`config.mk`:
```
export PLATFORM = ihp-sg13g2
export DESIGN_NAME = data_bus_arbiter
export DESIGN_NICKNAME = d
export VERILOG_FILES = /design/src/rtl/data_bus_arbiter.sv
export SDC_FILE = /design/constraint.sdc
export NUM_CORES = 1
export LEC_CHECK = 0
export ABC_AREA = 1
export BUFFER_PORTS_ARGS = -buffer_cell sg13g2_buf_2
export CAP_MARGIN = 10
export CELL_PAD_IN_SITES_DETAIL_PLACEMENT = 1
export CELL_PAD_IN_SITES_GLOBAL_PLACEMENT = 1
export CORE_MARGIN = 22
export CORE_UTILIZATION = 29
export DETAILED_ROUTE_END_ITERATION = 8
export PLACE_DENSITY_LB_ADDON = 0.1
export REMOVE_ABC_BUFFERS = 1
export SKIP_CTS_REPAIR_TIMING = 1
export SYNTH_ARGS = -nofsm -noshare
export SYNTH_HDL_FRONTEND = slang
export SYNTH_SLANG_ARGS = --single-unit
```
`constraint.sdc`:
```
create_clock -name clk -period 1.6 [get_ports clk]
set_input_delay 0.08 -clock clk [delete_from_list [all_inputs] [get_ports clk]]
set_output_delay 0.08 -clock clk [all_outputs]
set_load 0.05 [all_outputs]
```
`src/rtl/data_bus_arbiter.sv`:
```
// Round-robin arbiter/sequencer moving words from the FFT/FIR/IIR output FIFOs
// over the shared data bus into the routed destination input FIFO.
module data_bus_arbiter #(
  parameter int DATA_W    = 32,
  parameter int BURST_LEN = 4
) (
  input  logic              clk,
  input  logic              rst_n,
  input  logic              enable,
  input  logic [2:0]        req,
  input  logic [1:0]        dst_sel_fft,
  input  logic [1:0]        dst_sel_fir,
  input  logic [1:0]        dst_sel_iir,
  input  logic [2:0]        dst_full,
  input  logic [DATA_W-1:0] fft_data_in,
  input  logic [DATA_W-1:0] fir_data_in,
  input  logic [DATA_W-1:0] iir_data_in,
  output logic [2:0]        src_pop,
  output logic [2:0]        dst_push,
  output logic [2:0]        grant,
  output logic [DATA_W-1:0] data_bus,
  output logic              busy,
  output logic              route_err
);

  typedef enum logic [1:0] {IDLE, POP, XFER} state_t;

  localparam logic [3:0] BURST_LAST = 4'(BURST_LEN);

  state_t      state_reg, state_next;
  logic [1:0]  gidx_reg, gidx_next;
  logic [1:0]  dst_reg, dst_next;
  logic [1:0]  last_reg, last_next;
  logic [3:0]  count_reg, count_next;
  logic        route_err_reg, route_err_next;

  logic [1:0]        sel [3];
  logic [DATA_W-1:0] src_data [3];
  logic [3:0]        full_ext;
  logic [2:0]        elig;
  logic [2:0]        bad_route;
  logic [1:0]        pick;
  logic              pick_valid;

  assign sel[0]      = dst_sel_fft;
  assign sel[1]      = dst_sel_fir;
  assign sel[2]      = dst_sel_iir;
  assign src_data[0] = fft_data_in;
  assign src_data[1] = fir_data_in;
  assign src_data[2] = iir_data_in;
  // Route 3 is reserved; treating it as permanently full keeps the index in range.
  assign full_ext    = {1'b1, dst_full};

  genvar gi;
  generate
    for (gi = 0; gi < 3; gi++) begin : g_src
      assign bad_route[gi] = req[gi] && (sel[gi] == 2'd3 || sel[gi] == 2'(gi));
      assign elig[gi]      = req[gi] && !bad_route[gi] && !full_ext[sel[gi]];
    end
  endgenerate

  function automatic logic [1:0] rr_idx(input logic [1:0] last, input logic [1:0] step);
    logic [2:0] s;
    s = {1'b0, last} + {1'b0, step};
    return (s >= 3'd3) ? 2'(s - 3'd3) : s[1:0];
  endfunction

  // Scan farthest-first so the nearest eligible source after last wins.
  always_comb begin
    pick       = 2'd0;
    pick_valid = 1'b0;
    for (int k = 3; k >= 1; k--) begin
      if (elig[rr_idx(last_reg, 2'(k))]) begin
        pick       = rr_idx(last_reg, 2'(k));
        pick_valid = 1'b1;
      end
    end
  end

  always_comb begin
    state_next     = state_reg;
    gidx_next      = gidx_reg;
    dst_next       = dst_reg;
    last_next      = last_reg;
    count_next     = count_reg;
    src_pop        = 3'b000;
    dst_push       = 3'b000;
    grant          = 3'b000;
    data_bus       = '0;
    busy           = 1'b0;
    route_err_next = (state_reg == IDLE) && (|bad_route);
    case (state_reg)
      IDLE: begin
        if (enable && pick_valid) begin
          gidx_next  = pick;
          dst_next   = sel[pick];
          count_next = 4'd0;
          state_next = POP;
        end
      end
      POP: begin
        grant = 3'b001 << gidx_reg;
        busy  = 1'b1;
        if (req[gidx_reg] && !full_ext[dst_reg] && (count_reg == 4'd0 || enable)) begin
          src_pop    = 3'b001 << gidx_reg;
          state_next = XFER;
        end else begin
          last_next  = gidx_reg;
          state_next = IDLE;
        end
      end
      XFER: begin
        grant      = 3'b001 << gidx_reg;
        busy       = 1'b1;
        data_bus   = src_data[gidx_reg];
        dst_push   = 3'b001 << dst_reg;
        count_next = count_reg + 4'd1;
        if (count_reg + 4'd1 == BURST_LAST) begin
          last_next  = gidx_reg;
          state_next = IDLE;
        end else begin
          state_next = POP;
        end
      end
      default: state_next = IDLE;
    endcase
  end

  always_ff @(posedge clk or negedge rst_n) begin
    if (!rst_n) begin
      state_reg     <= IDLE;
      gidx_reg      <= 2'd0;
      dst_reg       <= 2'd0;
      last_reg      <= 2'd2;
      count_reg     <= 4'd0;
      route_err_reg <= 1'b0;
    end else begin
      state_reg     <= state_next;
      gidx_reg      <= gidx_next;
      dst_reg       <= dst_next;
      last_reg      <= last_next;
      count_reg     <= count_next;
      route_err_reg <= route_err_next;
    end
  end

  assign route_err = route_err_reg;

endmodule

```
==> qor.yml, run 1 <==
final_layout:
  drive_gt1_frac: 0.416
  n_antenna_cell: 0
  syn_to_final_growth_pct: 53.5
  nNetsFinal: 547
  largest_reg_flops: 4
  final_util: 0.468
synthesis:
  yosysSeqAreaShare: 0.224
  ys.warnings.count: 1
  synth_flop_cell: "dfrbpq_1"
  avgSynthCellArea_um2: 10.7
  postSynthCellCount: 266
  ys_ff_latch: 13
  ys_types: 27
  netlist_area_mm2: 0.00284
routing:
  wl_um: 13100
  wire_per_inst_um: 30.1
  detail_route.iter0.violations: 185
  via_count: 2435
  drc: 0
  drt.antenna.violating_nets: 0
  dr.pass1.iters: 4
  vias_per_cell: 5.60
clocking:
  tritoncts: "done"
  max-clock-path-buffers: 2
  numClockSinks: 13
  cts_root_buf: "buf_4"
  cts.clk_slew.worst_paths_ns: 0.05
  numCtsBuffers: 3
  h-tree-depth: 1
  clock_latency_ns: 0.18
outcome:
  status: "finished, final reports clean"
run:
  drv_cap: 0
global_routing:
  metal3_usage: 0.127
  grt_max_degree: 9
  grt_usage: 0.0828
  use_metal2: 0.216
  grt.metal4_usage: 0
  gr-total-overflow: 0
  top_usage_layer: "Metal2"
  grt_pass1_wl_um: 18400
  grt_pass1_vias: 2542
  grt_antenna_before_repair: 0
pwr:
  finalPower_mw: 2.06
  p_int_mw: 1.10
  switching_share: 0.467
  pwr-share-comb: 0.612
  clockPowerShare: 0.070
  leakagePower_nw: 281
  p_per_area_mw_per_mm2: 472
  irDropWorstVdd_mv: 5.08
  switching_power_uw: 961
  seqPwrFrac: 0.318
sta:
  hold_viol: 0
  setup_violations: 0
  post-route-period-util: 0.888
  layout_min_cycle_time_ns: 1.42
  drv_slew: 0
  maxSlewHeadroom: 0.908
  worstMarginPinSlew_ns: 0.230
  hold-worst-slack_ns: 0.121
  rsz0062_at_grt: "false"
  setup_ws_ns: 0.179
  max_freq_mhz: 704
  clock_skew_ns: 0.00172
  fanout_violations: 0
critical_path:
  cp_num_buf_inv: 5
  crit_type: "flop to output pin"
  critPathTopFamily: "buffers and inverters"
  worstPathArrival_ns: 1.34
  crit_start: "state_reg[1]"
  worstSetupStartpointType: "flop"
  worstReg2RegStart: "last_reg[1]"
  cpMaxStageDelayCell: "inv_1"
  required_ns: 1.52
  max_stage_delay_ns: 0.22
  path_max_fanout: 8
  end_kind: "output pin"
  path_cells: "inv_1 > nor2_1 > inv_1 > buf_2 > buf_1 > nor2_1 > buf_2"
placed_design:
  place.gp.congestion: 0.615
  dp_hpwl_um: 11800
  placement.io_buffers: 153
  pre_cts_ws_ns: 0.314
die:
  num_rows: 25
  ios: 154
  coreArea_mm2: 0.00930
  die_w_um: 143
  initial_utilization: 0.305
  dieArea_mm2: 0.0204
  die_height_um: 143
  taps: 0
hold_path:
  hold_path_class: "primary input to async pin"
worst paths after layout:
path | to | slack [ns] | cells after the start
min in group clk | route_err | 0.17 | 3
min reg2reg | count_reg[2] | 0.30 | 2
max in group asynchronous | last_reg[1] | 1.18 | 2
max | data_bus[9] | 0.18 | 7
min | count_reg[1] | 0.12 | 1
max reg2reg | dst_reg[0] | 0.30 | 11
final cells by class:
class                      count  area (um^2)
sequential                    13          637
timing repair buffer         177         1570
inverter                      25          147
multi-input combinational    216         1960
clock buffer                   3         43.5
fill                         794         4940
clock inverter                 1         5.44
synthesized netlist by cell type, types with 2 or more instances:
master / instances / area (um^2)
inv_2: 3 / 21.8
nand2_2: 8 / 87.1
nand2b_1: 5 / 45.4
a21oi_2: 2 / 29.0
a21oi_1: 23 / 209
nand2_1: 63 / 457
nor2b_1: 14 / 127
nor2_2: 7 / 76.2
o21ai_1: 7 / 63.5
nand3_1: 14 / 127
a221oi_1: 12 / 174
nor3_1: 5 / 45.4
buf_1: 10 / 72.6
inv_1: 21 / 114
a22oi_1: 21 / 228
dfrbpq_1: 13 / 637
nor2_1: 28 / 203
cell usage in the layout, fill, tap and decap left out, types with 2 or more instances in the layout:
cell type    n
buf_2      155
nand2_1     63
nor2_1      28
a21oi_1     23
inv_1       22
buf_1       22
a22oi_1     21
nor2b_1     14
nand3_1     14
dfrbpq_1    13
a221oi_1    12
nand2_2      8
nor2_2       7
o21ai_1      7
nand2b_1     5
nor3_1       5
inv_2        3
buf_4        3
a21oi_2      2
power groups by stage:
stage | Clock [mW] | Sequential, mW | Combinational, mW
after floorplan | 0 | 0.663 | 0.786
after global placement | 0 | 0.659 | 1.23
after detailed placement | 0 | 0.662 | 1.26
after CTS | 0.146 | 0.657 | 1.27
after global routing | 0.159 | 0.668 | 1.39
final | 0.144 | 0.655 | 1.26
cells by family (layout without fill, tap and decap cells):
family	count (synthesis)	in the layout	share of synthesized area
AOI/OAI and AO/OA	65	65	0.248
xor gates and xnor gates	2	2	0.0102
buffers and inverters	37	206	0.0857
DFF	13	13	0.224
and+or+nand+nor	149	149	0.432
per-layer routing:
layer,part of all wire,wire length [um],vias up
Metal5,0,0,-
Metal3,0.43,5660,54
Metal1,-,-,1244
Metal2,0.55,7160,1137
Metal4,0.022,282,0
through the flow:
stage                     setup TNS, ns  area, um^2  instances
after CTS                             0        4360        435
after global placement                0        4310        431
final                                 0        4360        435
after detailed placement              0        4310        431
after global routing                  0        4360        435
after floorplan                  -0.311        2740        254
worst reg2reg max path, delay by kind of cell, from the launching register on:
family	cells	stage delay, ns
AND/OR/NAND/NOR	8	0.66
buffers and inverters	3	0.32
flip-flops	1	0.21
(Power assumes the default switching activity.)
==> inputs of run 2 (changes only) <==
Settings changed: REMOVE_ABC_BUFFERS 1 to default.
==> run 2 against run 1 <==
Against the previous run: via count fell by 7.1%; non-clock buffer count decreased by 2; register-to-register slack better by 0.03 ns.
==> qor.yml, run 2 (synthesis results as in run 1) <==
outcome:
  status: "finished, final reports clean"
clocking:
  numClockSinks: 13  # unchanged
  numCtsBuffers: 3  # unchanged
  tritoncts: "done"
  clock_latency_ns: 0.17  # about the same
  h-tree-depth: 1  # unchanged
  cts_root_buf: "buf_4"
  cts.clk_slew.worst_paths_ns: 0.05  # about the same
  max-clock-path-buffers: 2  # unchanged
final_layout:
  nNetsFinal: 545  # -0.37%
  syn_to_final_growth_pct: 53.4  # about the same
  final_common_cell: "buf_2"
  n_antenna_cell: 0  # unchanged
  final_cell_mix: "153 x buf_2, 63 x nand2_1, 28 x nor2_1, 23 x a21oi_1, 22 x inv_1"
  drive_gt1_frac: 0.418  # +0.00192
  largest_reg_flops: 4  # unchanged
pwr:
  switching_share: 0.461  # -0.00562
  switching_power_uw: 939  # -2.2%
  leakagePower_nw: 286  # +1.7%
  clockPowerShare: 0.068  # -0.002
  pwr-share-comb: 0.610  # -0.002
  p_int_mw: 1.10  # about the same
  seqPwrFrac: 0.321  # +0.003
  p_per_area_mw_per_mm2: 468  # -0.96%
  irDropWorstVdd_mv: 8.71  # +71%
  finalPower_mw: 2.04  # -1.0%
global_routing:
  grt_pass1_wl_um: 17700  # -3.7%
  grt_max_degree: 9  # unchanged
  grt_usage: 0.0783  # -0.00454
  grt_antenna_before_repair: 0  # unchanged
  grt_pass1_vias: 2518  # -0.94%
  gr-total-overflow: 0  # unchanged
routing:
  drc: 0  # unchanged
  dr.pass1.iters: 4  # unchanged
  detail_route.iter0.violations: 101  # -45%
  wl_um: 12200  # -7.0%
  wire_per_inst_um: 28.2  # -6.5%
  drt.antenna.violating_nets: 0  # unchanged
  vias_per_cell: 5.22  # -6.7%
  via_count: 2261  # -7.1%
die:
  die_height_um: 143  # unchanged
  initial_utilization: 0.305  # unchanged
  num_rows: 25  # unchanged
  coreArea_mm2: 0.00930  # unchanged
  taps: 0  # unchanged
  die_w_um: 143  # unchanged
  dieArea_mm2: 0.0204  # unchanged
  ios: 154  # unchanged
sta:
  maxSlewHeadroom: 0.918  # +0.00965
  hold_viol: 0  # unchanged
  clock_skew_ns: 0.00289  # +0.00117 ns
  setup_violations: 0  # unchanged
  post-route-period-util: 0.884  # -0.00425
  max_freq_mhz: 707  # +0.48%
  drv_slew: 0  # unchanged
  rsz0062_at_grt: "false"
  fanout_violations: 0  # unchanged
  fin_setup_tns_ns: 0  # unchanged
  layout_min_cycle_time_ns: 1.41  # -0.00680 ns
  worstMarginPinSlew_ns: 0.205  # -0.0242 ns
critical_path:
  worstPathArrival_ns: 1.33  # about the same
  rrSetupSlack_ns: 0.33  # +0.03 ns
  max_stage_delay_ns: 0.21  # about the same
  cp_num_buf_inv: 4  # -1
  crit_type: "flop to output pin"
  critPathTopFamily: "buffers and inverters"
  path_max_fanout: 8  # unchanged
  cpMaxStageDelayCell: "dfrbpq_1"
  path_cells: "inv_1 > nor2_1 > buf_1 > buf_1 > a221oi_1 > nor2_1 > buf_2"
  required_ns: 1.52  # about the same
  worstSetupStartpointType: "flop"
  end_kind: "output pin"
placed_design:
  place.gp.congestion: 0.613  # -0.29%
  dp_hpwl_um: 11100  # -5.8%
  placement.io_buffers: 153  # unchanged
synthesis:
  syn-num-nets: 377
hold_path:
  hold_path_class: "primary input to async pin"
run:
  drv_cap: 0  # unchanged
run 2: changes by cell type in the layout (fill, tap and decap cells not counted), sizes merged:
cell,previous run,this run
buf,180,178
run 2: final cells by class:
type	instances	area, um^2
clock buffer	3	43.5
clock inverter	1	5.44
fill	770	4950
inverter	25	147
multi-input combinational	216	1960
sequential	13	637
timing repair buffer	175	1560
run 2: per-layer routing:
layer   wire length, um  global-route usage  vias to the layer above
Metal1                -                   -                     1244
Metal2             6170               0.190                      997
Metal3             5920               0.130                       20
Metal4              109                   0                        0
Metal5                0                   0                        -
run 2: power by group through the flow:
stage	combinational [mW]	clock (mW)	sequential, mW
after floorplan	0.821	0	0.663
after global placement	1.23	0	0.658
after detailed placement	1.26	0	0.663
after CTS	1.26	0.143	0.656
after global routing	1.39	0.156	0.663
final	1.24	0.139	0.655
run 2: metrics by stage:
step	setup WS (ns)	instances	hold slack, ns	cell area (um^2)	util
final	0.186	433	0.145	4350	0.468
after global routing	0.0384	433	0.146	4350	0.468
after CTS	0.159	433	0.144	4350	0.468
after detailed placement	0.352	429	0.279	4300	0.463
after global placement	0.377	429	0.278	4300	0.463
after floorplan	0.448	266	0.177	2840	-
run 2: final timing paths:
check / startpoint / endpoint / cells after the start
max reg2reg: last_reg[0] / dst_reg[1] / 12
max in group asynchronous: rst_n / count_reg[1] / 2
min: rst_n / dst_reg[1] / 1
max: gidx_reg[0] / data_bus[22] / 7
min in group clk: enable / state_reg[0] / 3
min reg2reg: count_reg[2] / count_reg[2] / 2
==> inputs of run 3 (changes only) <==
Settings changed: CELL_PAD_IN_SITES_DETAIL_PLACEMENT 1 to default, CELL_PAD_IN_SITES_GLOBAL_PLACEMENT 1 to default, CORE_UTILIZATION 29 to 30, CTS_BUF_LIST from default to sg13g2_buf_4 sg13g2_buf_8 sg13g2_buf_16, PLACE_DENSITY_LB_ADDON 0.1 to default.
==> run 3 against run 2 <==
Against the previous run: clock power is essentially flat; first-iteration DRC count grew 9.9%; non-clock buffer count is the same; global-route usage shrank 0.57 points; largest cell class unchanged; critical path depth is the same; routed wire length shrank 7.8%; count of clock-buffer cells in the layout is the same.
==> qor.yml, run 3 (synthesis results as in run 1) <==
sta:
  drv_slew: 0  # unchanged
  hold-worst-slack_ns: 0.133  # -0.0128 ns
  setup_violations: 0  # unchanged
  rsz0062_at_grt: "false"
  post-route-period-util: 0.911  # +0.0265
  worstMarginPinSlew_ns: 0.276  # +0.0710 ns
  setup_ws_ns: 0.143  # -0.0424 ns
  maxSlewHeadroom: 0.890  # -0.0283
  clock_skew_ns: 0.00127  # -0.00162 ns
  hold_viol: 0  # unchanged
  fanout_violations: 0  # unchanged
  layout_min_cycle_time_ns: 1.46  # +0.0424 ns
  max_freq_mhz: 686  # -2.9%
  fin_setup_tns_ns: 0  # unchanged
outcome:
  status: "finished, final reports clean"
critical_path:
  end_kind: "output pin"
  cp_common_cell: "buf_2"
  worstPathArrival_ns: 1.38  # +0.05 ns
  required_ns: 1.52  # about the same
  worstReg2RegStart: "last_reg[0]"
  path_cells: "inv_1 > nor2_1 > buf_2 > buf_1 > a22oi_1 > a21oi_1 > buf_2"
  worstSetupStartpointType: "flop"
  cp_num_buf_inv: 4  # unchanged
  rrSetupSlack_ns: 0.31  # -0.02 ns
  reg2reg_depth: 10  # -2
  max_stage_delay_ns: 0.21  # about the same
  critPathTopFamily: "buffers and inverters"
  path_max_fanout: 8  # unchanged
  cpMaxStageDelayCell: "dfrbpq_1"
  r2r_end: "dst_reg[0]"
  crit_type: "flop to output pin"
final_layout:
  fin_cells: 433  # unchanged
  final_cell_mix: "155 x buf_2, 63 x nand2_1, 28 x nor2_1, 23 x a21oi_1, 22 x inv_1"
  drive_gt1_frac: 0.418  # unchanged
  nNetsFinal: 545  # unchanged
  final_common_cell: "buf_2"
  syn_to_final_growth_pct: 53.0
  largest_reg_flops: 4  # unchanged
  n_antenna_cell: 0  # unchanged
global_routing:
  grt_usage: 0.0726  # -0.00573
  grt_antenna_before_repair: 0  # unchanged
  grt_pass1_wl_um: 16100  # -9.1%
  grt_pass1_vias: 2253  # -11%
  gr-total-overflow: 0  # unchanged
  grt_max_degree: 9  # unchanged
die:
  ios: 154  # unchanged
  initial_utilization: 0.310  # +0.00453
  num_rows: 25  # unchanged
  taps: 0  # unchanged
  die_height_um: 141  # -1.2%
  coreArea_mm2: 0.00916  # -1.5%
  die_w_um: 141  # -1.2%
  dieArea_mm2: 0.0200  # -2.3%
clocking:
  numClockSinks: 13  # unchanged
  tritoncts: "done"
  clock_latency_ns: 0.17  # about the same
  numCtsBuffers: 3  # unchanged
  h-tree-depth: 1  # unchanged
  max-clock-path-buffers: 2  # unchanged
  cts.clk_slew.worst_paths_ns: 0.05  # about the same
  cts_root_buf: "buf_4"
pwr:
  irDropWorstVdd_mv: 5.72  # -34%
  switching_power_uw: 928  # -1.2%
  clockPowerShare: 0.069  # about the same
  seqPwrFrac: 0.325  # +0.004
  p_per_area_mw_per_mm2: 465  # -0.64%
  leakagePower_nw: 322  # +13%
  switching_share: 0.460  # -0.00160
  p_int_mw: 1.09  # -0.60%
  pwr-share-comb: 0.606  # -0.004
placed_design:
  placement.io_buffers: 153  # unchanged
  dp_hpwl_um: 10100  # -9.1%
  placedCellCount: 429  # unchanged
  place.gp.congestion: 0.618  # +0.68%
  pre_cts_ws_ns: 0.313  # -0.0381 ns
routing:
  dr.pass1.iters: 4  # unchanged
  wire_per_inst_um: 26.0  # -7.8%
  detail_route.iter0.violations: 111  # +9.9%
  drc: 0  # unchanged
  via_count: 2330  # +3.1%
  vias_per_cell: 5.38  # +3.1%
  drt.antenna.violating_nets: 0  # unchanged
  wl_um: 11200  # -7.8%
run:
  drv_cap: 0  # unchanged
synthesis:
  syn-num-nets: 377  # unchanged
hold_path:
  hold_path_class: "primary input to async pin"
==> run 3: per-layer routing <==
layer   track usage  routed length [um]  up-vias
Metal4      0.00142                 270        0
Metal3        0.114                5260       39
Metal2        0.183                5720     1045
Metal1            -                   -     1246
Metal5            0                   0        -
==> run 3: layout make-up <==
cell class | count | area, um^2
Fill cell | 599 | 4820
Clock inverter | 1 | 5.44
Sequential cell | 13 | 637
Multi-Input combinational cell | 216 | 1960
Inverter | 25 | 147
Clock buffer | 3 | 43.5
Timing Repair Buffer | 175 | 1550
==> run 3: stage by stage <==
step / instance area (um^2) / total power [mW] / util
global route: 4340 / 2.18 / 0.474
floorplan: 2840 / 1.48 / -
finish: 4340 / 2.02 / 0.474
global placement: 4290 / 1.86 / 0.468
CTS: 4340 / 2.03 / 0.474
detailed placement: 4290 / 1.89 / 0.468
==> run 3: worst max path at each step <==
stage	from	endpoint	slack (ns)	depth (start not counted)
after floorplan	gidx_reg[0]	data_bus[28]	0.45	6
after global placement	last_reg[0]	dst_reg[0]	0.30	11
after detailed placement	gidx_reg[0]	data_bus[27]	0.31	7
after global routing	gidx_reg[0]	data_bus[15]	0.05	8
after CTS	gidx_reg[0]	data_bus[27]	0.11	7
final	gidx_reg[0]	data_bus[14]	0.14	7
==> run 3: power groups by stage <==
stage | Sequential, mW | Combinational, mW | Clock (mW)
2_1_floorplan | 0.663 | 0.821 | 0
3_3_place_gp | 0.659 | 1.20 | 0
3_5_place_dp | 0.664 | 1.23 | 0
4_1_cts | 0.657 | 1.23 | 0.146
5_1_grt | 0.664 | 1.36 | 0.157
6_report | 0.656 | 1.22 | 0.139
